[src/rtl/cmd_param_bank.sv]
// Command-frame decoder and parameter bank: checks a frame, then updates flags,
// per-channel VC sweep sets (optionally staged behind COMMIT) and FAIMS timing.
module cmd_param_bank #(
    parameter int FRAME_BITS = 64,
    parameter int NCHAN      = 4,
    parameter int VC_W       = 12,
    parameter int STAGED     = 1
) (
    input  logic                    i_clk,
    input  logic                    i_rstn,
    input  logic                    i_frame_valid,
    output logic                    o_frame_ready,
    input  logic [FRAME_BITS-1:0]   i_mem,
    output logic [8:0]              o_flags,
    output logic [NCHAN*VC_W-1:0]   o_vc_step,
    output logic [NCHAN*VC_W-1:0]   o_vc_repeats,
    output logic [NCHAN*VC_W-1:0]   o_vc_start,
    output logic [NCHAN*VC_W-1:0]   o_vc_steps,
    output logic [NCHAN-1:0]        o_vc_reset,
    output logic [7:0]              o_faims_coil,
    output logic [9:0]              o_faims_period,
    output logic [9:0]              o_faims_pulse,
    output logic                    o_faims_reset,
    output logic [7:0]              o_err_cnt,
    output logic [NCHAN-1:0]        o_pending
);

    localparam int         NBYTES    = FRAME_BITS / 8;
    localparam logic [8:0] FLAGS_DEF = 9'h041;
    localparam logic [3:0] OP_FLAGS  = 4'd1;
    localparam logic [3:0] OP_VC     = 4'd2;
    localparam logic [3:0] OP_FAIMS  = 4'd3;
    localparam logic [3:0] OP_COMMIT = 4'd4;
    localparam logic [3:0] CHAN_ALL  = 4'hF;

    typedef logic [VC_W-1:0] vc_t;
    typedef struct packed {
        vc_t steps;
        vc_t start;
        vc_t repeats;
        vc_t step;
    } vc_set_t;

    localparam vc_set_t VC_DEF = '{steps: vc_t'(1024), start: vc_t'(0),
                                   repeats: vc_t'(1024), step: vc_t'(4)};

    // Fields arrive serially, so the lowest frame bit of a field is its MSB.
    function automatic logic [31:0] msb_first(input logic [FRAME_BITS-1:0] f,
                                              input int pos, input int w);
        logic [31:0] r;
        r = '0;
        for (int b = 0; b < w; b++) r[w-1-b] = f[pos+b];
        return r;
    endfunction

    logic [1:0]                  vld_q, vld_d;
    logic [FRAME_BITS-1:0]       frame_q, frame_d;
    logic [8:0]                  flags_q, flags_d;
    vc_set_t [NCHAN-1:0]         live_q, live_d;
    vc_set_t [NCHAN-1:0]         shadow_q, shadow_d;
    logic [NCHAN-1:0]            pending_q, pending_d;
    logic [NCHAN-1:0]            vc_reset_q, vc_reset_d;
    logic [7:0]                  coil_q, coil_d;
    logic [9:0]                  period_q, period_d;
    logic [9:0]                  pulse_q, pulse_d;
    logic                        faims_reset_q, faims_reset_d;
    logic [7:0]                  err_q, err_d;

    logic       accept;
    logic [3:0] opcode;
    logic [3:0] chan;
    logic [7:0] csum;
    logic       chan_ok;
    logic       frame_ok;
    vc_set_t    vc_new;

    // Busy for the two cycles a frame spends in check and update.
    assign o_frame_ready = ~|vld_q;

    always_comb begin
        accept  = i_frame_valid && o_frame_ready;
        vld_d   = {vld_q[0], accept};
        frame_d = accept ? i_mem : frame_q;

        opcode = frame_q[3:0];
        chan   = frame_q[7:4];
        csum   = '0;
        for (int i = 0; i < NBYTES; i++) csum = csum ^ frame_q[i*8 +: 8];
        chan_ok = 32'(chan) < NCHAN;

        frame_ok = 1'b0;
        if (csum == 8'h00) begin
            case (opcode)
                OP_FLAGS, OP_FAIMS: frame_ok = 1'b1;
                OP_VC:              frame_ok = chan_ok;
                OP_COMMIT:          frame_ok = chan_ok || (chan == CHAN_ALL);
                default:            frame_ok = 1'b0;
            endcase
        end

        vc_new.step    = vc_t'(msb_first(frame_q, 8,          VC_W));
        vc_new.repeats = vc_t'(msb_first(frame_q, 8 + VC_W,   VC_W));
        vc_new.start   = vc_t'(msb_first(frame_q, 8 + 2*VC_W, VC_W));
        vc_new.steps   = vc_t'(msb_first(frame_q, 8 + 3*VC_W, VC_W));

        flags_d       = flags_q;
        live_d        = live_q;
        shadow_d      = shadow_q;
        pending_d     = pending_q;
        coil_d        = coil_q;
        period_d      = period_q;
        pulse_d       = pulse_q;
        err_d         = err_q;
        vc_reset_d    = '0;
        faims_reset_d = 1'b0;

        if (vld_q[0]) begin
            if (!frame_ok) begin
                if (err_q != 8'hFF) err_d = err_q + 8'd1;
            end else begin
                case (opcode)
                    OP_FLAGS: flags_d = frame_q[16:8];
                    OP_VC: begin
                        for (int c = 0; c < NCHAN; c++) begin
                            if (chan == 4'(c)) begin
                                if (STAGED != 0) begin
                                    shadow_d[c]  = vc_new;
                                    pending_d[c] = 1'b1;
                                end else begin
                                    live_d[c]     = vc_new;
                                    vc_reset_d[c] = 1'b1;
                                end
                            end
                        end
                    end
                    OP_FAIMS: begin
                        coil_d        = 8'(msb_first(frame_q, 8, 8));
                        period_d      = 10'(msb_first(frame_q, 16, 10));
                        pulse_d       = 10'(msb_first(frame_q, 26, 10));
                        faims_reset_d = 1'b1;
                    end
                    OP_COMMIT: begin
                        // Only channels holding uncommitted data restart.
                        for (int c = 0; c < NCHAN; c++) begin
                            if (((chan == CHAN_ALL) || (chan == 4'(c))) && pending_q[c]) begin
                                live_d[c]     = shadow_q[c];
                                vc_reset_d[c] = 1'b1;
                                pending_d[c]  = 1'b0;
                            end
                        end
                    end
                    default: ;
                endcase
            end
        end
    end

    always_ff @(posedge i_clk) begin
        if (!i_rstn) begin
            vld_q         <= '0;
            frame_q       <= '0;
            flags_q       <= FLAGS_DEF;
            live_q        <= {NCHAN{VC_DEF}};
            shadow_q      <= {NCHAN{VC_DEF}};
            pending_q     <= '0;
            vc_reset_q    <= '0;
            coil_q        <= '0;
            period_q      <= '0;
            pulse_q       <= '0;
            faims_reset_q <= 1'b0;
            err_q         <= '0;
        end else begin
            vld_q         <= vld_d;
            frame_q       <= frame_d;
            flags_q       <= flags_d;
            live_q        <= live_d;
            shadow_q      <= shadow_d;
            pending_q     <= pending_d;
            vc_reset_q    <= vc_reset_d;
            coil_q        <= coil_d;
            period_q      <= period_d;
            pulse_q       <= pulse_d;
            faims_reset_q <= faims_reset_d;
            err_q         <= err_d;
        end
    end

    for (genvar c = 0; c < NCHAN; c++) begin : g_chan_out
        assign o_vc_step[c*VC_W +: VC_W]    = live_q[c].step;
        assign o_vc_repeats[c*VC_W +: VC_W] = live_q[c].repeats;
        assign o_vc_start[c*VC_W +: VC_W]   = live_q[c].start;
        assign o_vc_steps[c*VC_W +: VC_W]   = live_q[c].steps;
    end

    assign o_flags        = flags_q;
    assign o_vc_reset     = vc_reset_q;
    assign o_faims_coil   = coil_q;
    assign o_faims_period = period_q;
    assign o_faims_pulse  = pulse_q;
    assign o_faims_reset  = faims_reset_q;
    assign o_err_cnt      = err_q;
    assign o_pending      = pending_q;

endmodule

[config.mk]
export PLATFORM = asap7
export DESIGN_NAME = cmd_param_bank
export DESIGN_NICKNAME = d
export VERILOG_FILES = /design/src/rtl/cmd_param_bank.sv
export SDC_FILE = /design/constraint.sdc
export NUM_CORES = 1
export LEC_CHECK = 0
export ABC_AREA = 1
export BUFFER_PORTS_ARGS = -buffer_cell BUFx3_ASAP7_75t_R
export CAP_MARGIN = 30
export CORE_AREA = 1 1 33.8 34
export CORNER = BC
export DETAILED_ROUTE_END_ITERATION = 7
export DIE_AREA = 0 0 34.8 35
export PLACE_DENSITY = 0.62
export SLEW_MARGIN = 20
export SYNTH_ARGS = -nofsm -noshare
export SYNTH_HDL_FRONTEND = slang
export SYNTH_SLANG_ARGS = --single-unit
[constraint.sdc]
# times in ps, capacitances in fF
create_clock -name i_clk -period 790 [get_ports i_clk]
set_clock_uncertainty 10 [all_clocks]
set_input_delay 158 -clock i_clk [delete_from_list [all_inputs] [get_ports i_clk]]
set_output_delay 158 -clock i_clk [all_outputs]
set_load 2 [all_outputs]
[asap7_excerpts/config.mk]
# Excerpt of asap7/config.mk
# The design's config.mk overrides what is set with ?=.
export DONT_USE_CELLS          = *x1p*_ASAP7* *xp*_ASAP7*
export DONT_USE_CELLS          += SDF* ICG*
export IO_PLACER_H             ?= M4
export IO_PLACER_V             ?= M5
export PLACE_DENSITY ?= 0.60
export MIN_ROUTING_LAYER       ?= M2
export MIN_CLK_ROUTING_LAYER   ?= M4
export MAX_ROUTING_LAYER       ?= M7
[asap7_excerpts/tech.lef]
# Excerpt of asap7/lef/asap7_tech_1x_201209.lef
LAYER M1
  TYPE ROUTING ;
  DIRECTION VERTICAL ;
  PITCH 0.036 ;
  WIDTH 0.018 ;
END M1
LAYER M2
  TYPE ROUTING ;
  DIRECTION HORIZONTAL ;
  WIDTH 0.018 ;
  PITCH 0.045 0.036 ;
END M2
LAYER M3
  TYPE ROUTING ;
  DIRECTION VERTICAL ;
  PITCH 0.036 ;
  WIDTH 0.018 ;
END M3
LAYER M4
  TYPE ROUTING ;
  DIRECTION HORIZONTAL ;
  PITCH 0.048 ;
  WIDTH 0.024 ;
END M4
LAYER M5
  TYPE ROUTING ;
  DIRECTION VERTICAL ;
  PITCH 0.048 ;
  WIDTH 0.024 ;
END M5
LAYER M6
  TYPE ROUTING ;
  DIRECTION HORIZONTAL ;
  PITCH 0.064 ;
  WIDTH 0.032 ;
END M6
LAYER M7
  TYPE ROUTING ;
  DIRECTION VERTICAL ;
  PITCH 0.064 ;
  WIDTH 0.032 ;
  TYPE ROUTING ;
  DIRECTION VERTICAL ;
END M7
# Excerpt of asap7/lef/asap7sc7p5t_28_R_1x_220121a.lef
SITE asap7sc7p5t
  CLASS CORE ;
  SIZE 0.054 BY 0.270 ;
END asap7sc7p5t
[asap7_excerpts/setRC.tcl]
# Excerpt of asap7/setRC.tcl
# Resistance in kohm and capacitance in fF, per um of wire. Final timing uses extracted values instead.
set_layer_rc -layer M2 -resistance 4.62311E-02 -capacitance 1.84542E-01
set_layer_rc -layer M3 -resistance 3.63251E-02 -capacitance 1.53955E-01
set_layer_rc -layer M4 -resistance 2.03083E-02 -capacitance 1.89434E-01
set_layer_rc -layer M5 -resistance 1.93005E-02 -capacitance 1.71593E-01
set_layer_rc -layer M6 -resistance 1.18619E-02 -capacitance 1.76146E-01
set_layer_rc -layer M7 -resistance 1.25311E-02 -capacitance 1.47030E-01
set_wire_rc -signal -resistance 3.23151E-02 -capacitance 1.73323E-01
set_wire_rc -clock -resistance 5.13971E-02 -capacitance 1.44549E-01
[asap7_excerpts/cells.lib]
/* Excerpt of the cell library that the flow read, with its values unchanged. It holds, for a
   selection of cell families, the type with the most total area after synthesis of the first run.
   Some cells of the worst setup path after synthesis of the first run are included. Some of that
   path's arcs have their delay table, with only the index points near the path's slews and loads.
   Units and nominal conditions, the same in each file, are given once. Everything else is left out.
   */
/* asap7/lib/NLDM/asap7sc7p5t_INVBUF_RVT_FF_nldm_220122.lib.gz */
library (asap7sc7p5t_INVBUF_RVT_FF_nldm_211120) {
  delay_model : table_lookup;
  capacitive_load_unit (1,ff);
  leakage_power_unit : "1pW";
  time_unit : "1ps";
  voltage_unit : "1V";
  input_threshold_pct_fall : 50;
  input_threshold_pct_rise : 50;
  nom_temperature : 0;
  nom_voltage : 0.77;
  output_threshold_pct_fall : 50;
  output_threshold_pct_rise : 50;
  slew_lower_threshold_pct_fall : 10;
  slew_lower_threshold_pct_rise : 10;
  slew_upper_threshold_pct_fall : 90;
  slew_upper_threshold_pct_rise : 90;
  operating_conditions (PVT_0P77V_0C) {
    process : 1;
    temperature : 0;
    voltage : 0.77;
  }
  lu_table_template (delay_template_7x7_x1) {
    variable_1 : input_net_transition;
    variable_2 : total_output_net_capacitance;
  }
  cell (BUFx12f_ASAP7_75t_R) {
    area : 0.26244;
    pin (Y) {
      direction : output;
      function : "A";
      timing () {
        related_pin : "A";
        timing_sense : positive_unate;
        timing_type : combinational;
        cell_fall (delay_template_7x7_x1) {
          index_1 ("20, 40");
          index_2 ("5.76, 11.52, 23.04");
          values ( \
            "16.8647, 18.6264, 21.5805", \
            "21.2243, 23.0763, 26.1282" \
          );
        }
      }
    }
    pin (A) {
      direction : input;
      capacitance : 2.60175;
      rise_capacitance : 2.60175;
      fall_capacitance : 2.59691;
    }
  }
}
/* asap7/lib/NLDM/asap7sc7p5t_OA_RVT_FF_nldm_211120.lib.gz */
library (asap7sc7p5t_OA_RVT_FF_nldm_211120) {
  lu_table_template (delay_template_7x7_x1) {
    variable_1 : input_net_transition;
    variable_2 : total_output_net_capacitance;
  }
  cell (OAI21x1_ASAP7_75t_R) {
    area : 0.11664;
    leakage_power () {
      value : 91.5746;
    }
    pin (Y) {
      direction : output;
      function : "(!A1 * !A2) + (!B)";
      timing () {
        related_pin : "A2";
        timing_sense : negative_unate;
        timing_type : combinational;
        cell_fall (delay_template_7x7_x1) {
          index_1 ("10, 20");
          index_2 ("0.72, 1.44, 2.88");
          values ( \
            "7.03989, 8.62288, 11.5487", \
            "8.36556, 10.1542, 13.3661" \
          );
        }
      }
    }
    pin (A1) {
      direction : input;
      capacitance : 1.23921;
      rise_capacitance : 1.23921;
      fall_capacitance : 1.22492;
    }
    pin (A2) {
      direction : input;
      capacitance : 1.07892;
      rise_capacitance : 1.07761;
      fall_capacitance : 1.07892;
    }
    pin (B) {
      direction : input;
      capacitance : 1.37889;
      rise_capacitance : 1.37827;
      fall_capacitance : 1.37889;
    }
  }
}
/* asap7/lib/NLDM/asap7sc7p5t_SIMPLE_RVT_FF_nldm_211120.lib.gz */
library (asap7sc7p5t_SIMPLE_RVT_FF_nldm_250407) {
  lu_table_template (delay_template_7x7) {
    variable_1 : input_net_transition;
    variable_2 : total_output_net_capacitance;
  }
  cell (NAND2x1_ASAP7_75t_R) {
    area : 0.08748;
    pin (Y) {
      direction : output;
      function : "(!A) + (!B)";
      timing () {
        related_pin : "B";
        timing_sense : negative_unate;
        timing_type : combinational;
        cell_rise (delay_template_7x7) {
          index_1 ("10, 20, 40");
          index_2 ("0.72, 1.44, 2.88, 5.76");
          values ( \
            "7.80387, 9.91639, 13.8902, 21.6295", \
            "10.0462, 12.84, 17.2648, 25.0184", \
            "13.3297, 16.99, 22.7989, 31.8865" \
          );
        }
      }
    }
    pin (A) {
      direction : input;
      capacitance : 1.07898;
      rise_capacitance : 1.07898;
      fall_capacitance : 1.04531;
    }
    pin (B) {
      direction : input;
      capacitance : 1.08055;
      rise_capacitance : 1.07894;
      fall_capacitance : 1.08055;
    }
  }
  cell (NOR2x1_ASAP7_75t_R) {
    area : 0.08748;
    cell_leakage_power : 45.8729;
    leakage_power () {
      value : 45.8729;
    }
    pin (Y) {
      direction : output;
      function : "(!A * !B)";
      timing () {
        related_pin : "B";
        timing_sense : negative_unate;
        timing_type : combinational;
        cell_fall (delay_template_7x7) {
          index_1 ("10, 20");
          index_2 ("0.72, 1.44");
          values ( \
            "7.09374, 9.07232", \
            "8.81029, 11.4265" \
          );
        }
      }
    }
    pin (A) {
      direction : input;
      capacitance : 1.08944;
      rise_capacitance : 1.05275;
      fall_capacitance : 1.08944;
    }
    pin (B) {
      direction : input;
      capacitance : 1.10419;
      rise_capacitance : 1.10419;
      fall_capacitance : 1.10223;
    }
  }
  cell (XOR2x2_ASAP7_75t_R) {
    area : 0.16038;
    pin (Y) {
      direction : output;
      function : "(A * !B) + (!A * B)";
      timing () {
        related_pin : "B";
        timing_sense : non_unate;
        timing_type : combinational;
        cell_rise (delay_template_7x7) {
          index_1 ("10, 20, 40");
          index_2 ("2.88, 5.76, 11.52");
          values ( \
            "28.0178, 32.4869, 40.5247", \
            "30.9757, 35.4471, 43.4804", \
            "35.3928, 39.8584, 47.8967" \
          );
        }
      }
    }
    pin (A) {
      direction : input;
      capacitance : 0.995826;
      rise_capacitance : 0.918719;
      fall_capacitance : 0.995826;
    }
    pin (B) {
      direction : input;
      capacitance : 1.08174;
      rise_capacitance : 1.08174;
      fall_capacitance : 1.0752;
    }
  }
}
/* asap7/lib/NLDM/asap7sc7p5t_SEQ_RVT_FF_nldm_220123.lib */
library (asap7sc7p5t_SEQ_RVT_FF_nldm_220123) {
  lu_table_template (delay_template_7x7) {
    variable_1 : input_net_transition;
    variable_2 : total_output_net_capacitance;
  }
  cell (DFFHQNx1_ASAP7_75t_R) {
    area : 0.2916;
    leakage_power () {
      value : 150.698;
    }
    pin (QN) {
      direction : output;
      function : "IQN";
      timing () {
        related_pin : "CLK";
        timing_sense : non_unate;
        timing_type : rising_edge;
        cell_rise (delay_template_7x7) {
          index_1 ("5, 10, 20");
          index_2 ("0.72, 1.44, 2.88");
          values ( \
            "33.7549, 37.0862, 42.5329", \
            "35.3278, 38.6193, 44.0722", \
            "37.8917, 41.225, 46.6707" \
          );
        }
      }
    }
    pin (CLK) {
      direction : input;
      capacitance : 0.52201;
      rise_capacitance : 0.517449;
      fall_capacitance : 0.52201;
    }
    pin (D) {
      direction : input;
      capacitance : 0.62135;
      rise_capacitance : 0.62135;
      fall_capacitance : 0.619256;
    }
    ff (IQN,IQNN) {
      clocked_on : "CLK";
      next_state : "!D";
    }
  }
}
Use of the excerpt's cells after synthesis of the first run:

Instances and area
* DFFHQNx1: count 504, area of all instances 146.966 µm²
* OAI21x1: count 408, area of all instances 47.589 µm²
* NOR2x1: count 303, area of all instances 26.506 µm²
* XOR2x2: count 57, area of all instances 9.142 µm²
* NAND2x1: count 76, area of all instances 6.648 µm²
* BUFx12f: count 10, area of all instances 2.624 µm²
* other types (24): count 1485, area of all instances 134.661 µm²
* total: count 2843, area of all instances 374.137 µm²

Worst setup path after synthesis of the first run, arc by arc:

No wires, ideal clock.

* kind: reg2reg
* launch clock arrival: 0.0 ps

Arcs
* DFFHQNx1: pins CLK->QN, edge in and out rise->rise, slew at the input 0.0 ps, fanout 1, load capacitance 1.33 fF, arc delay 35.1 ps
* BUFx6f: pins A->Y, edge in and out rise->rise, slew at the input 16.7 ps, fanout 6, load capacitance 8.88 fF, arc delay 17.7 ps
* XOR2x1: pins A->Y, edge in and out rise->rise, slew at the input 12.5 ps, fanout 2, load capacitance 2.10 fF, arc delay 18.8 ps
* XOR2x2: pins B->Y, edge in and out rise->rise, slew at the input 20.2 ps, fanout 4, load capacitance 4.96 fF, arc delay 34.3 ps
* XOR2x1: pins A->Y, edge in and out rise->rise, slew at the input 19.2 ps, fanout 1, load capacitance 1.08 fF, arc delay 17.6 ps
* NAND2x1: pins B->Y, edge in and out rise->fall, slew at the input 14.2 ps, fanout 2, load capacitance 2.13 fF, arc delay 10.5 ps
* NAND2x1: pins B->Y, edge in and out fall->rise, slew at the input 14.8 ps, fanout 1, load capacitance 1.10 fF, arc delay 10.2 ps
* NOR2x1: pins B->Y, edge in and out rise->fall, slew at the input 12.9 ps, fanout 1, load capacitance 1.08 fF, arc delay 8.7 ps
* NAND2x1: pins B->Y, edge in and out fall->rise, slew at the input 11.0 ps, fanout 1, load capacitance 2.90 fF, arc delay 14.3 ps
* NOR3x2: pins A->Y, edge in and out rise->fall, slew at the input 22.7 ps, fanout 3, load capacitance 5.44 fF, arc delay 17.0 ps
* BUFx12f: pins A->Y, edge in and out fall->fall, slew at the input 25.1 ps, fanout 10, load capacitance 22.77 fF, arc delay 22.7 ps
* NAND3x2: pins A->Y, edge in and out fall->rise, slew at the input 15.4 ps, fanout 4, load capacitance 3.06 fF, arc delay 13.0 ps
* BUFx6f: pins A->Y, edge in and out rise->rise, slew at the input 24.4 ps, fanout 10, load capacitance 14.07 fF, arc delay 21.9 ps
* BUFx6f: pins A->Y, edge in and out rise->rise, slew at the input 17.8 ps, fanout 10, load capacitance 10.78 fF, arc delay 19.0 ps
* OAI21x1: pins A2->Y, edge in and out rise->fall, slew at the input 14.4 ps, fanout 1, load capacitance 2.22 fF, arc delay 10.9 ps
* NOR2x2: pins B->Y, edge in and out fall->rise, slew at the input 17.5 ps, fanout 1, load capacitance 0.62 fF, arc delay 7.3 ps

* data arrival time: 278.9 ps
* required time: 764.7 ps
* setup slack: 485.7 ps

==> results of run 1 <==
-- registers in the layout (all words and copies together) (netlist names) --
| signal | cells |
|---|---|
| o_err_cnt | 8 |
| o_faims_pulse | 10 |
| o_faims_period | 10 |
| o_vc_start | 48 |
| o_vc_steps | 48 |
| o_faims_coil | 8 |
| o_flags | 9 |
| o_vc_step | 48 |
| o_vc_reset | 4 |
| frame_q | 64 |
| shadow_q | 192 |
| vld_q | 2 |
| o_pending | 4 |
| o_vc_repeats | 48 |
| o_faims_reset | 1 |
-- how the worst max path moves through the flow --
| stage | start | endpoint | slack [ps] | depth (start not counted) |
|---|---|---|---|---|
| 2_1_floorplan | frame_q[1]$_SDFFE_PN0P_ | o_vc_start[34]$_SDFFE_PN0P_ | 486 | 15 |
| 3_3_place_gp | frame_q[1]$_SDFFE_PN0P_ | o_vc_start[17]$_SDFFE_PN0P_ | 299 | 12 |
| 3_5_place_dp | frame_q[1]$_SDFFE_PN0P_ | o_vc_start[17]$_SDFFE_PN0P_ | 289 | 12 |
| 4_1_cts | frame_q[1]$_SDFFE_PN0P_ | o_vc_start[20]$_SDFFE_PN0P_ | 293 | 12 |
| 5_1_grt | frame_q[1]$_SDFFE_PN0P_ | o_vc_start[36]$_SDFFE_PN0P_ | 257 | 12 |
| 6_report | frame_q[1]$_SDFFE_PN0P_ | o_vc_repeats[4]$_SDFFE_PN0P_ | 266 | 12 |
-- critical path, delay by kind of cell (launching register included) --
family | cells | cell delay [ps]
AND/OR/NAND/NOR | 9 | 268
flip-flops | 1 | 66
buffers and inverters | 1 | 42
AO/OA/AOI/OAI | 2 | 32
-- metal layers --
metal / wire [um] / part of all wire, %
M2: 3900 / 46
M3: 3820 / 45
M4: 558 / 6.6
M5: 214 / 2.5
M6: 0 / 0
M7: 0 / 0
-- metrics by stage --
stage	hold slack, ps	cells
floorplan	29.5	2843
global placement	35.0	3318
detailed placement	35.2	3320
CTS	29.5	3370
global route	33.0	3370
finish	30.4	3370
-- cells in the final DEF (no fill, tap or decap), types with 3 or more instances in the layout --
cell	instances
AND2x2	266
AND2x4	142
AND3x1	5
AO21x1	10
AOI21x1	54
BUFx12	5
BUFx16f	28
BUFx2	7
BUFx3	326
BUFx4f	3
BUFx6f	9
BUFx8	3
DFFHQNx1	504
INVx1	515
INVx3	5
NAND2x1	76
NAND3x1	39
NAND3x2	9
NOR2x1	303
NOR2x2	143
OA21x2	124
OAI21x1	408
OR3x1	3
OR4x1	3
XNOR2x2	8
XOR2x2	57
-- layout make-up --
cell class | count | area, um^2 | share of cell area, %
Multi-Input combinational cell | 1657 | 187 | 45.8
Sequential cell | 504 | 147 | 36.0
Clock inverter | 5 | 0.408 | 0.100
Clock buffer | 45 | 11.5 | 2.83
Inverter | 518 | 22.7 | 5.57
Timing Repair Buffer | 338 | 30.7 | 7.52
Tap cell | 303 | 8.84 | 2.16
-- cells by family (layout without fill, tap and decap cells) --
| kind of cell | Yosys count | count (layout) |
|---|---|---|
| AOI/OAI and AO/OA | 597 | 597 |
| xor gates and xnor gates | 67 | 67 |
| buffers and inverters | 682 | 906 |
| DFF | 504 | 504 |
| and+or+nand+nor | 993 | 993 |
-- power breakdown --
part	leakage (nW)	internal [mW]	switching, mW
clock	11.6	0.413	0.351
sequential	81.8	0.974	0.0112
combinational	182	0.132	0.188
==> reports/results.md, run 1 <==
| Metric | This run | Unit |
|:---|:---|:---|
| Number of synthesized register bits | 504 | - |
| Syn Area/Cell | 0.132 | um^2 |
| Cell at the slowest stage of the critical path | DFFHQNx1 | - |
| Total number of vias | 22.1k | - |
| Overall track demand over capacity in global routing | 8.23 | % |
| Count of port buffers added during placement | 313 | - |
| Post-synthesis xor/xnor area fraction | 2.88 | % |
| Post-Synthesis Cell Area | 374 | um^2 |
| Clock input transition at the sequential cells of the worst setup and hold paths | 18 | ps |
| Via count of the first global-routing pass | 19.9k | - |
| Worst setup margin | 266 | ps |
| Hold violation total from the final report | 0 | - |
| DIE WIDTH | 34.8 | um |
| Max_slew headroom | 23.2 | % |
| Sum of routed wire length over all layers | 8490 | um |
| Core region area | 1070 | um^2 |
| Largest cells by area after synthesis | DFFHQNx1 (39%), OAI21x1 (13%), NOR2x1 (7.1%), AND2x2 (6.2%), INVx1 (6.0%) | - |
| Aggregate global routing overflow | 0 | - |
| Worst min-delay path startpoint | shadow_q[39]$_SDFFE_PN0P_ | - |
| Distinct cell type count after synthesis | 30 | - |
| Number of I/O pins | 314 | - |
| Leak Pwr | 275 | nW |
| Cts hold-fix bufs | 0 | - |
| CTS root buffer | BUFx8 | - |
| Net count of the finished layout | 3,114 | - |
| Worst setup slack after placement | 289 | ps |
| Unrepaired setup endpoints after global routing | no | - |
| Post-synthesis sequential area ratio | 39.3 | % |
| GP Congestion | 0.547 | - |
| Routed wire length per instance | 2.52 | um |
| GR M3 Demand/Resource | 15.5 | % |
| Detail Placement HPWL | 5930 | um |
| Fill cell total of the finished layout | 5,100 | - |
| Path class of the lowest-slack min-delay path | register to register | - |
| Simple-Gate Fraction of Synth Area | 29.0 | % |
| Result of the run | complete, no violations | - |
| Largest family of logic cells by synthesized area | simple AND/OR/NAND/NOR gates | - |
| Cells along the critical path | NAND2x1 -> NOR2x1 -> AOI21x1 -> NAND2x1 -> OAI21x1 -> NOR2x1 -> NAND3x1 -> NOR3x2 -> NAND3x2 -> BUFx6f -> AND2x2 -> NOR2x1 | - |
| Post-synth top area share | 39.3 | % |
| Highest achievable clock rate | 1.91 | GHz |
| WP data required | 842 | ps |
| Start-to-end type of the worst setup path | register to register | - |
| Placed inst area | 396 | um^2 |
| Worst reg2reg startpoint | frame_q[1]$_SDFFE_PN0P_ | - |
| Tightest Pin Transition | 246 | ps |
| Maximum fanout along the worst path | 66 | - |
| Count leader, synth | INVx1 | - |
| Tmin final | 524 | ps |
| Net count of the mapped netlist | 2,910 | - |
| Overall die area | 1220 | um^2 |
| Adder-Cell Fraction of Synth Area | 0 | % |
| Delay of the slowest cell on the worst path | 66 | ps |
| Layout cell share with drive strength beyond 1 | 37.2 | % |
| Final worst-path cycle share | 66.4 | % |
| Count of instances resized after the clock tree is built | 0 | - |
| Global Route M2 Usage | 21.6 | % |
| Most heavily used metal layer in global routing | M2 | - |
| Power Total | 2.07 | mW |
| Count of cells along the worst hold path | 3 | - |
| Max VDD drop | 3210 | uV |
| Max-cap violations | 0 | - |
| Clk sinks | 504 | - |
| Diode insertion count for antenna repair | 0 | - |
| Design area | 408 | um^2 |
| First-pass GRT wire length | 12,300 | um |
| Final core utilization | 38.2 | % |
| Kind of capture point of the worst setup path | register | - |
| Number of setup buffers added after CTS | 0 | - |
| Worst-case register-to-register setup slack | 266 | ps |
| Worst reg2reg path depth | 12 | - |
| Most common library cells after synthesis | INVx1 (517), DFFHQNx1 (504), OAI21x1 (408) | - |
| Fraction of the mapped netlist area in compound gates | 18.1 | % |
| Final setup violation count | 0 | - |
| Ratio of routed vias to standard cells | 6.56 | - |
| Initial core utilization | 35.0 | % |
| Remaining antenna violation count after routing | 0 | - |
| DRC violation count after routing | 0 | - |
| Final TNS setup | 0 | ps |
| Critical path arrival | 576 | ps |
| M4 track utilization from global routing | 1.76 | % |
| Pwr per Cell Area | 5070 | nW/um^2 |
| Asr flop ratio synth | 0 | % |
| Final Slew Violations | 0 | - |
| Clock insertion delay at the later pin of the skew report | 80 | ps |
| Top_reg_cell synth | DFFHQNx1 | - |
| Crit start category | register | - |
| Standard-cell rows | 121 | - |
| R2r endpoint | o_vc_repeats[4]$_SDFFE_PN0P_ | - |
| Hold Path Sink | o_vc_steps[3]$_SDFFE_PN0P_ | - |
| Count of mapped cells out of synthesis | 2,843 | - |
| Largest net degree at the start of global routing | 109 | - |
| Number of buffers created by CTS | 28 | - |
| CTS tree | built | - |
| Yosys synthesis warning count | 1 | - |
| Synthesis-to-layout area growth | 9.10 | % |
| Number of detailed-route iterations in the first pass | 3 | - |
| Vertical die dimension | 35 | um |
| Library cell occupying the most area in the post-synthesis netlist | DFFHQNx1 | - |
| Most frequent cell on the critical path | NOR2x1 | - |
| Clock Path Buffers | 3 | - |
| # H-tree levels | 1 | - |
| Number of DRC markers in iteration 0 | 371 | - |
No activity file was read; power rests on OpenSTA's default activity.
==> run 2, diff against run 1 <==
- ABC_AREA: 1 -> 0
- CORE_AREA: 1 1 33.8 34 -> 1 1 30.9 31.1
- DIE_AREA: 0 0 34.8 35 -> 0 0 31.9 32.1
- PLACE_DENSITY: 0.62 -> 0.64
- clock period: 790 -> 450 ps (I/O delays scaled with it)
==> run 2 against run 1 <==
Net effect:
- power grew 65%
- sequential share of layout area up 6.8 points
- die area fell by 16%
- utilization grew 0.18 points
- first-iteration DRC count is 120% higher
- routed wire length decreased by 4.0%
- synthesized area shrank 17%
- final area decreased by 16%
- clock power increased by 73%
==> reports/results.md, run 2 <==
| Metric | This run | Unit | Delta |
|:---|:---|:---|:---|
| Result of the run | complete, no violations | - | unchanged |
| Switch share | 24.5 | % | was 26.6% |
| Net count of the finished layout | 2,625 | - | was 3,114 |
| Largest registers | shadow_q x192, frame_q x64 | - | unchanged |
| R2r endpoint | o_vc_start[38]$_SDFFE_PN0P_ | - | was o_vc_repeats[4]$_SDFFE_PN0P_ |
| Asr flop ratio synth | 0 | % | unchanged |
| Synthesis-to-layout area growth | 11.0 | % | was 9.10% |
| Delay of the slowest cell on the worst path | 76 | ps | was 66 ps |
| Capturing element of the worst setup path | o_frame_ready | - | was o_vc_repeats[4]$_SDFFE_PN0P_ |
| CTS root buffer | BUFx8 | - | unchanged |
| Count of mapped cells out of synthesis | 2,370 | - | was 2,843 |
| Power Total | 3.41 | mW | was 2.07 mW |
| Clk sinks | 504 | - | unchanged |
| Critical path buffer and inverter count | 2 | - | was 1 |
| Number of buffers created by CTS | 27 | - | was 28 |
| Worst reg2reg path depth | 8 | - | was 12 |
| Maximum fanout along the worst path | 56 | - | was 66 |
| Clock insertion delay at the later pin of the skew report | 79 | ps | was 80 ps |
| Worst reg2reg startpoint | frame_q[4]$_SDFFE_PN0P_ | - | was frame_q[1]$_SDFFE_PN0P_ |
| Ratio of routed vias to standard cells | 7.37 | - | was 6.56 |
| Highest-count cells in the layout ignoring fill and taps | DFFHQNx1 (504), INVx1 (498), OA211x2 (465) | - | was INVx1 (515), DFFHQNx1 (504), OAI21x1 (408) |
| Tmin final | 388 | ps |  |
| Tightest Pin Transition | 213 | ps | was 246 ps |
| Worst setup margin | 61.7 | ps | was 266 ps |
| Cell family with the largest share of critical-path delay | flip-flops | - | was simple AND/OR/NAND/NOR gates |
| Most heavily used metal layer in global routing | M2 | - | unchanged |
| Part of the power in combinational logic | 10.5 | % | was 15.5% |
| Initial core utilization | 34.5 | % | was 35.0% |
| First-pass GRT wire length | 11,700 | um | was 12,300 um |
| WP data required | 350 | ps | was 842 ps |
| Routed wire length per instance | 2.85 | um | was 2.52 um |
| Worst setup slack after placement | 92.7 | ps | was 289 ps |
| GP Congestion | 0.566 | - | was 0.547 |
| Post-Route Hold Slack | 19.9 | ps | was 30.4 ps |
| Final setup violation count | 0 | - | unchanged |
| Final Slew Violations | 0 | - | unchanged |
| Remaining antenna violation count after routing | 0 | - | unchanged |
| Global Route M2 Usage | 22.6 | % | was 21.6% |
| Number of stages on the worst setup path | 3 | - | was 12 |
| Post-synth top area share | 47.5 | % | was 39.3% |
| Layout cell share with drive strength beyond 1 | 37.4 | % | was 37.2% |
| Max-cap violations | 0 | - | unchanged |
| Pwr per Cell Area | 9940 | nW/um^2 | was 5070 nW/um^2 |
| Distinct cell type count after synthesis | 35 | - | was 30 |
| Diode insertion count for antenna repair | 0 | - | unchanged |
| M4 track utilization from global routing | 2.79 | % | was 1.76% |
| Commonest non-fill, non-tap cell in the layout | DFFHQNx1 | - | was INVx1 |
| Detail Placement HPWL | 5620 | um | was 5930 um |
| Number of DRC markers in iteration 0 | 802 | - | was 371 |
| Critical path arrival | 288 | ps | was 576 ps |
| Final worst-path cycle share | 86.3 | % |  |
| Most frequent cell on the critical path | BUFx3 | - | was NOR2x1 |
| Start-to-end type of the worst setup path | register to primary output | - | was register to register |
| Clock input transition at the sequential cells of the worst setup and hold paths | 16 | ps | was 18 ps |
| Library cell occupying the most area in the post-synthesis netlist | DFFHQNx1 | - | unchanged |
| Final core utilization | 38.4 | % | was 38.2% |
| Hold violation total from the final report | 0 | - | unchanged |
| Yosys synthesis warning count | 1 | - | unchanged |
| Syn Area/Cell | 0.130 | um^2 | was 0.132 um^2 |
| Max VDD drop | 4200 | uV | was 3210 uV |
| Post-Synthesis Cell Area | 309 | um^2 | was 374 um^2 |
| Number of setup buffers added after CTS | 0 | - | unchanged |
| Net count of the mapped netlist | 2,437 | - | was 2,910 |
| Worst min-delay path startpoint | i_mem[14] | - | was shadow_q[39]$_SDFFE_PN0P_ |
| Top_reg_cell synth | DFFHQNx1 | - | unchanged |
| Relative contribution of sequential cells to total power | 50.6 | % | was 47.6% |
| GR M3 Demand/Resource | 18.2 | % | was 15.5% |
| Number of I/O pins | 314 | - | unchanged |
| DIE WIDTH | 31.9 | um | was 34.8 um |
| Leak Pwr | 240 | nW | was 275 nW |
| Net switching power | 0.835 | mW | was 0.550 mW |
| Post-synthesis sequential area ratio | 47.5 | % | was 39.3% |
| Worst setup path start | vld_q[0]$_SDFF_PN0_ | - | was frame_q[1]$_SDFFE_PN0P_ |
| Count leader, synth | DFFHQNx1 | - | was INVx1 |
| Unrepaired setup endpoints after global routing | no | - | unchanged |
| Cells along the critical path | AND2x2 -> BUFx3 -> BUFx3 | - | was NAND2x1 -> NOR2x1 -> AOI21x1 -> NAND2x1 -> OAI21x1 -> NOR2x1 -> NAND3x1 -> NOR3x2 -> NAND3x2 -> BUFx6f -> AND2x2 -> NOR2x1 |
| Max_slew headroom | 33.5 | % | was 23.2% |
| Aggregate global routing overflow | 0 | - | unchanged |
| Worst-case register-to-register setup slack | 78 | ps | was 266 ps |
| Cts hold-fix bufs | 0 | - | unchanged |
| Final TNS setup | 0 | ps | unchanged |
| Clock share of power | 38.8 | % | was 36.9% |
| DRC violation count after routing | 0 | - | unchanged |
| # H-tree levels | 1 | - | unchanged |
| Number of detailed-route iterations in the first pass | 4 | - | was 3 |
| Number of synthesized register bits | 504 | - | unchanged |
| Cell at the slowest stage of the critical path | DFFHQNx1 | - | unchanged |
| Largest cells by area after synthesis | DFFHQNx1 (48%), OA211x2 (18%), NAND2x1 (9.8%), INVx1 (7.0%), AO21x1 (5.2%) | - | was DFFHQNx1 (39%), OAI21x1 (13%), NOR2x1 (7.1%), AND2x2 (6.2%), INVx1 (6.0%) |
| Cell internal pwr | 2.58 | mW | was 1.52 mW |
| Largest net degree at the start of global routing | 112 | - | was 109 |
| Max reg flops | 192 | - | unchanged |
| CTS tree | built | - | unchanged |
| Crit start category | register | - | unchanged |
| Overall track demand over capacity in global routing | 9.26 | % | was 8.23% |
| Vertical die dimension | 32.1 | um | was 35 um |
| Sum of routed wire length over all layers | 8150 | um | was 8490 um |
| Path class of the lowest-slack min-delay path | input pin to register | - | was register to register |
| Highest achievable clock rate | 2.58 | GHz |  |
| Count of instances resized after the clock tree is built | 0 | - | unchanged |
| Standard-cell rows | 111 | - | was 121 |
| Overall die area | 1020 | um^2 | was 1220 um^2 |
| Via count of the first global-routing pass | 18.9k | - | was 19.9k |
| Top reg by flops | shadow_q | - | unchanged |
| Clock Path Buffers | 3 | - | unchanged |
| Most common library cells after synthesis | DFFHQNx1 (504), INVx1 (498), OA211x2 (465) | - | was INVx1 (517), DFFHQNx1 (504), OAI21x1 (408) |
| Count of port buffers added during placement | 313 | - | unchanged |
| Core region area | 895 | um^2 | was 1070 um^2 |
| Kind of capture point of the worst setup path | primary output | - | was register |
| Total number of vias | 21.0k | - | was 22.1k |
-- run 2: changes by cell type after synthesis, sizes merged, moves of 48 or more --
cell and change:
AND2 -401, AO21 +174, AOI21 -51, NAND2 +270, NOR2 -434, OA21 -121, OA211 +465, OAI21 -405
XOR2 -48
-- run 2: worst min-delay path by stage --
stage                           endpoint  slack (ps)  depth (start not counted)
6_report        frame_q[14]$_SDFFE_PN0P_          20                          2
5_1_grt         frame_q[25]$_SDFFE_PN0P_          15                          2
4_1_cts         frame_q[62]$_SDFFE_PN0P_          12                          2
3_5_place_dp   o_err_cnt[7]$_SDFFE_PN0P_          28                          1
3_3_place_gp   o_err_cnt[7]$_SDFFE_PN0P_          26                          1
2_1_floorplan  o_err_cnt[7]$_SDFFE_PN0P_          25                          1
-- run 2: metrics by stage --
step / std cells / instance area [um^2]
6_report: 2855 / 343
5_1_grt: 2855 / 343
4_1_cts: 2855 / 343
3_5_place_dp: 2807 / 331
3_3_place_gp: 2807 / 331
2_1_floorplan: 2370 / 309
-- run 2: logic make-up (layout without fill, tap and decap cells) --
logic type,Yosys count,after routing,synth area share (%)
buffers and inverters,683,890,12.6
AO/OA/AOI/OAI,668,668,23.6
flip-flops,504,504,47.5
AND/OR/NAND/NOR,454,454,13.1
XOR/XNOR,61,61,3.17
-- run 2: layout make-up --
cell class,instances,area (um^2)
Fill cell,4259,552
Sequential cell,504,147
Multi-Input combinational cell,1183,123
Timing Repair Buffer,344,30.9
Inverter,498,21.8
Clock buffer,39,10.8
Tap cell,278,8.11
Clock inverter,9,1.31
-- run 2: power by group through the flow --
| stage | registers (mW) | clock network [mW] | logic, mW |
|---|---|---|---|
| floorplan | 1.78 | 0 | 0.291 |
| CTS | 1.73 | 1.33 | 0.359 |
| global route | 1.72 | 1.38 | 0.373 |
| global placement | 1.79 | 0 | 0.356 |
| finish | 1.73 | 1.32 | 0.360 |
| detailed placement | 1.79 | 0 | 0.359 |
-- run 2: worst register-to-register path: cells and delay by family, from the launching register on --
family,cells,stage delay (ps)
AO/OA/AOI/OAI,1,22
buffers and inverters,1,44
flip-flops,1,52
AND/OR/NAND/NOR,6,235
-- run 2: routing by layer --
| layer | part of all wire (%) | vias up | wire length, um |
|---|---|---|---|
| M1 | - | 8079 | - |
| M2 | 40 | 11500 | 3240 |
| M3 | 47 | 1253 | 3800 |
| M4 | 11 | 220 | 872 |
| M5 | 3.0 | 2 | 242 |
| M6 | 0 | 0 | 0 |
| M7 | 0 | - | 0 |
==> run 3, diff against run 2 <==
- ABC_CLOCK_PERIOD_IN_PS: not set -> 450
- CORE_AREA: 1 1 30.9 31.1 -> 1 1 27.4 27.6
- DIE_AREA: 0 0 31.9 32.1 -> 0 0 28.4 28.6
- PLACE_DENSITY: 0.64 -> 0.76
==> run 3 against run 2 <==
Net effect:
- die area down 21%
- utilization up 11 points
- power down 1.2%
- largest cell class unchanged
- critical path type is now register to register
- register-to-register slack worse by 38 ps
==> reports/results.md, run 3 (synthesized netlist as in run 2, its figures left out) <==
| Metric | This run | Unit | Delta |
|:---|:---|:---|:---|
| Remaining antenna violation count after routing | 0 | - | unchanged |
| Aggregate global routing overflow | 0 | - | unchanged |
| Overall die area | 812 | um^2 | was 1020 um^2 |
| Worst-case register-to-register setup slack | 39 | ps | was 78 ps |
| Highest achievable clock rate | 2.44 | GHz | was 2.58 GHz |
| Hold violation total from the final report | 0 | - | unchanged |
| Net switching power | 0.806 | mW | was 0.835 mW |
| Worst min-delay path startpoint | i_mem[25] | - | was i_mem[14] |
| Result of the run | complete, no violations | - | unchanged |
| Tmin final | 411 | ps | was 388 ps |
| Unrepaired setup endpoints after global routing | no | - | unchanged |
| Routed wire length per instance | 2.75 | um | was 2.85 um |
| Number of setup buffers added after CTS | 0 | - | unchanged |
| CTS tree | built | - | unchanged |
| CTS root buffer | BUFx8 | - | unchanged |
| Count of cells along the worst hold path | 2 | - | unchanged |
| Top reg by flops | shadow_q | - | unchanged |
| Post-Route Hold Slack | 22.6 | ps | was 19.9 ps |
| Standard-cell rows | 98 | - | was 111 |
| Kind of capture point of the worst setup path | register | - | was primary output |
| Crit start category | register | - | unchanged |
| Hold Path Sink | frame_q[25]$_SDFFE_PN0P_ | - | was frame_q[14]$_SDFFE_PN0P_ |
| Max VDD drop | 6770 | uV | was 4200 uV |
| Cts hold-fix bufs | 0 | - | unchanged |
| Path class of the lowest-slack min-delay path | input pin to register | - | unchanged |
| Cell internal pwr | 2.56 | mW | was 2.58 mW |
| Tightest Pin Transition | 227 | ps | was 213 ps |
| WP data required | 504 | ps | was 350 ps |
| Clock Path Buffers | 3 | - | unchanged |
| Max-cap violations | 0 | - | unchanged |
| Relative contribution of sequential cells to total power | 51.2 | % | was 50.6% |
| Clk sinks | 504 | - | unchanged |
| DRC violation count after routing | 0 | - | unchanged |
| Ratio of routed vias to standard cells | 7.57 | - | was 7.37 |
| Worst reg2reg path depth | 8 | - | unchanged |
| Commonest non-fill, non-tap cell in the layout | DFFHQNx1 | - | unchanged |
| Part of the power in combinational logic | 10.6 | % | was 10.5% |
| Initial core utilization | 44.3 | % | was 34.5% |
| Clock insertion delay at the later pin of the skew report | 76 | ps | was 79 ps |
| Start-to-end type of the worst setup path | register to register | - | was register to primary output |
| Net count of the finished layout | 2,625 | - | unchanged |
| Number of I/O pins | 314 | - | unchanged |
| Overall track demand over capacity in global routing | 11.1 | % | was 9.26% |
| Clock input transition at the sequential cells of the worst setup and hold paths | 17 | ps | was 16 ps |
| Count of port buffers added during placement | 313 | - | unchanged |
| Switch share | 23.9 | % | was 24.5% |
| DIE WIDTH | 28.4 | um | was 31.9 um |
| Count of instances resized after the clock tree is built | 0 | - | unchanged |
| Number of detailed-route iterations in the first pass | 4 | - | unchanged |
| Worst setup margin | 39.4 | ps | was 61.7 ps |
| Largest registers | shadow_q x192, frame_q x64 | - | unchanged |
| Detail Placement HPWL | 5370 | um | was 5620 um |
| Layout cell share with drive strength beyond 1 | 37.4 | % | about the same |
| Sum of routed wire length over all layers | 7770 | um | was 8150 um |
| Highest-count cells in the layout ignoring fill and taps | DFFHQNx1 (504), INVx1 (498), OA211x2 (465) | - | unchanged |
| # H-tree levels | 1 | - | unchanged |
| First-pass GRT wire length | 11,300 | um | was 11,700 um |
| Clock share of power | 38.2 | % | was 38.8% |
| Core region area | 697 | um^2 | was 895 um^2 |
| Maximum fanout along the worst path | 90 | - | was 56 |
| Max_slew headroom | 29.1 | % | was 33.5% |
| Max reg flops | 192 | - | unchanged |
| Leak Pwr | 239 | nW | was 240 nW |
| Design area | 342 | um^2 | was 343 um^2 |
| Total number of vias | 21.4k | - | was 21.0k |
| GP Congestion | 0.573 | - | was 0.566 |
| Pwr per Cell Area | 9850 | nW/um^2 | was 9940 nW/um^2 |
| Vertical die dimension | 28.6 | um | was 32.1 um |
| Largest net degree at the start of global routing | 128 | - | was 112 |
| Final TNS setup | 0 | ps | unchanged |
| Critical path arrival | 465 | ps | was 288 ps |
| Number of buffers created by CTS | 25 | - | was 27 |
| Number of DRC markers in iteration 0 | 971 | - | was 802 |
| Final setup violation count | 0 | - | unchanged |
| Worst reg2reg startpoint | frame_q[4]$_SDFFE_PN0P_ | - | unchanged |
| Via count of the first global-routing pass | 19.1k | - | was 18.9k |
| R2r endpoint | o_vc_step[3]$_SDFFE_PN0P_ | - | was o_vc_start[38]$_SDFFE_PN0P_ |
| Final worst-path cycle share | 91.3 | % | was 86.3% |
| Worst setup slack after placement | 89.7 | ps | was 92.7 ps |
| Synthesis-to-layout area growth | 10.6 | % | was 11.0% |
| Placed inst area | 330 | um^2 | was 331 um^2 |
| Power Total | 3.37 | mW | was 3.41 mW |
| Diode insertion count for antenna repair | 0 | - | unchanged |
| Final Slew Violations | 0 | - | unchanged |
## run 3: power by group through the flow
stage	sequential, mW	clock, mW	combinational (mW)
3_3_place_gp	1.79	0	0.350
4_1_cts	1.73	1.29	0.353
2_1_floorplan	1.78	0	0.291
3_5_place_dp	1.79	0	0.353
6_report	1.73	1.29	0.357
5_1_grt	1.72	1.33	0.367
## run 3: worst max-delay path, stage by stage, from the launching register on
cell	delay (ps)
DFFHQNx1	53
OR4x1	41
OR4x1	34
AND3x1	14
OR4x2	38
OR5x2	52
BUFx6f	30
NAND2x1	30
OA211x2	24
## run 3: layout make-up
cell class / instances / area (um^2)
Clock buffer: 41 / 10.9
Timing Repair Buffer: 346 / 31.0
Inverter: 498 / 21.8
Clock inverter: 4 / 0.816
Fill cell: 3332 / 355
Tap cell: 246 / 7.17
Sequential cell: 504 / 147
Multi-Input combinational cell: 1183 / 123
## run 3: through the flow
step / utilization, % / std cells
after floorplan: - / 2370
after global routing: 49.1 / 2822
after detailed placement: 47.4 / 2777
after CTS: 49.1 / 2822
after global placement: 47.4 / 2777
final: 49.1 / 2822
## run 3: worst max-delay path by stage
stage	slack [ps]	startpoint	endpoint	cells after the start
global route	38	frame_q[5]$_SDFFE_PN0P_	o_vc_step[11]$_SDFFE_PN0P_	8
detailed placement	90	frame_q[4]$_SDFFE_PN0P_	o_vc_repeats[4]$_SDFFE_PN0P_	8
finish	39	frame_q[4]$_SDFFE_PN0P_	o_vc_step[3]$_SDFFE_PN0P_	8
floorplan	153	frame_q[4]$_SDFFE_PN0P_	o_faims_coil[1]$_SDFFE_PN0P_	9
global placement	98	frame_q[4]$_SDFFE_PN0P_	o_vc_repeats[3]$_SDFFE_PN0P_	8
CTS	87	frame_q[4]$_SDFFE_PN0P_	o_vc_steps[29]$_SDFFE_PN0P_	8
## run 3: per-layer routing
metal / share of wire (%) / vias up / wire [um] / track usage (%)
M1: - / 8078 / - / -
M2: 40 / 11600 / 3100 / 28.2
M3: 46 / 1494 / 3590 / 21.5
M4: 11 / 220 / 841 / 2.50
M5: 3.1 / 2 / 238 / 2.00
M6: 0 / 0 / 0 / 0
M7: 0 / - / 0 / 0
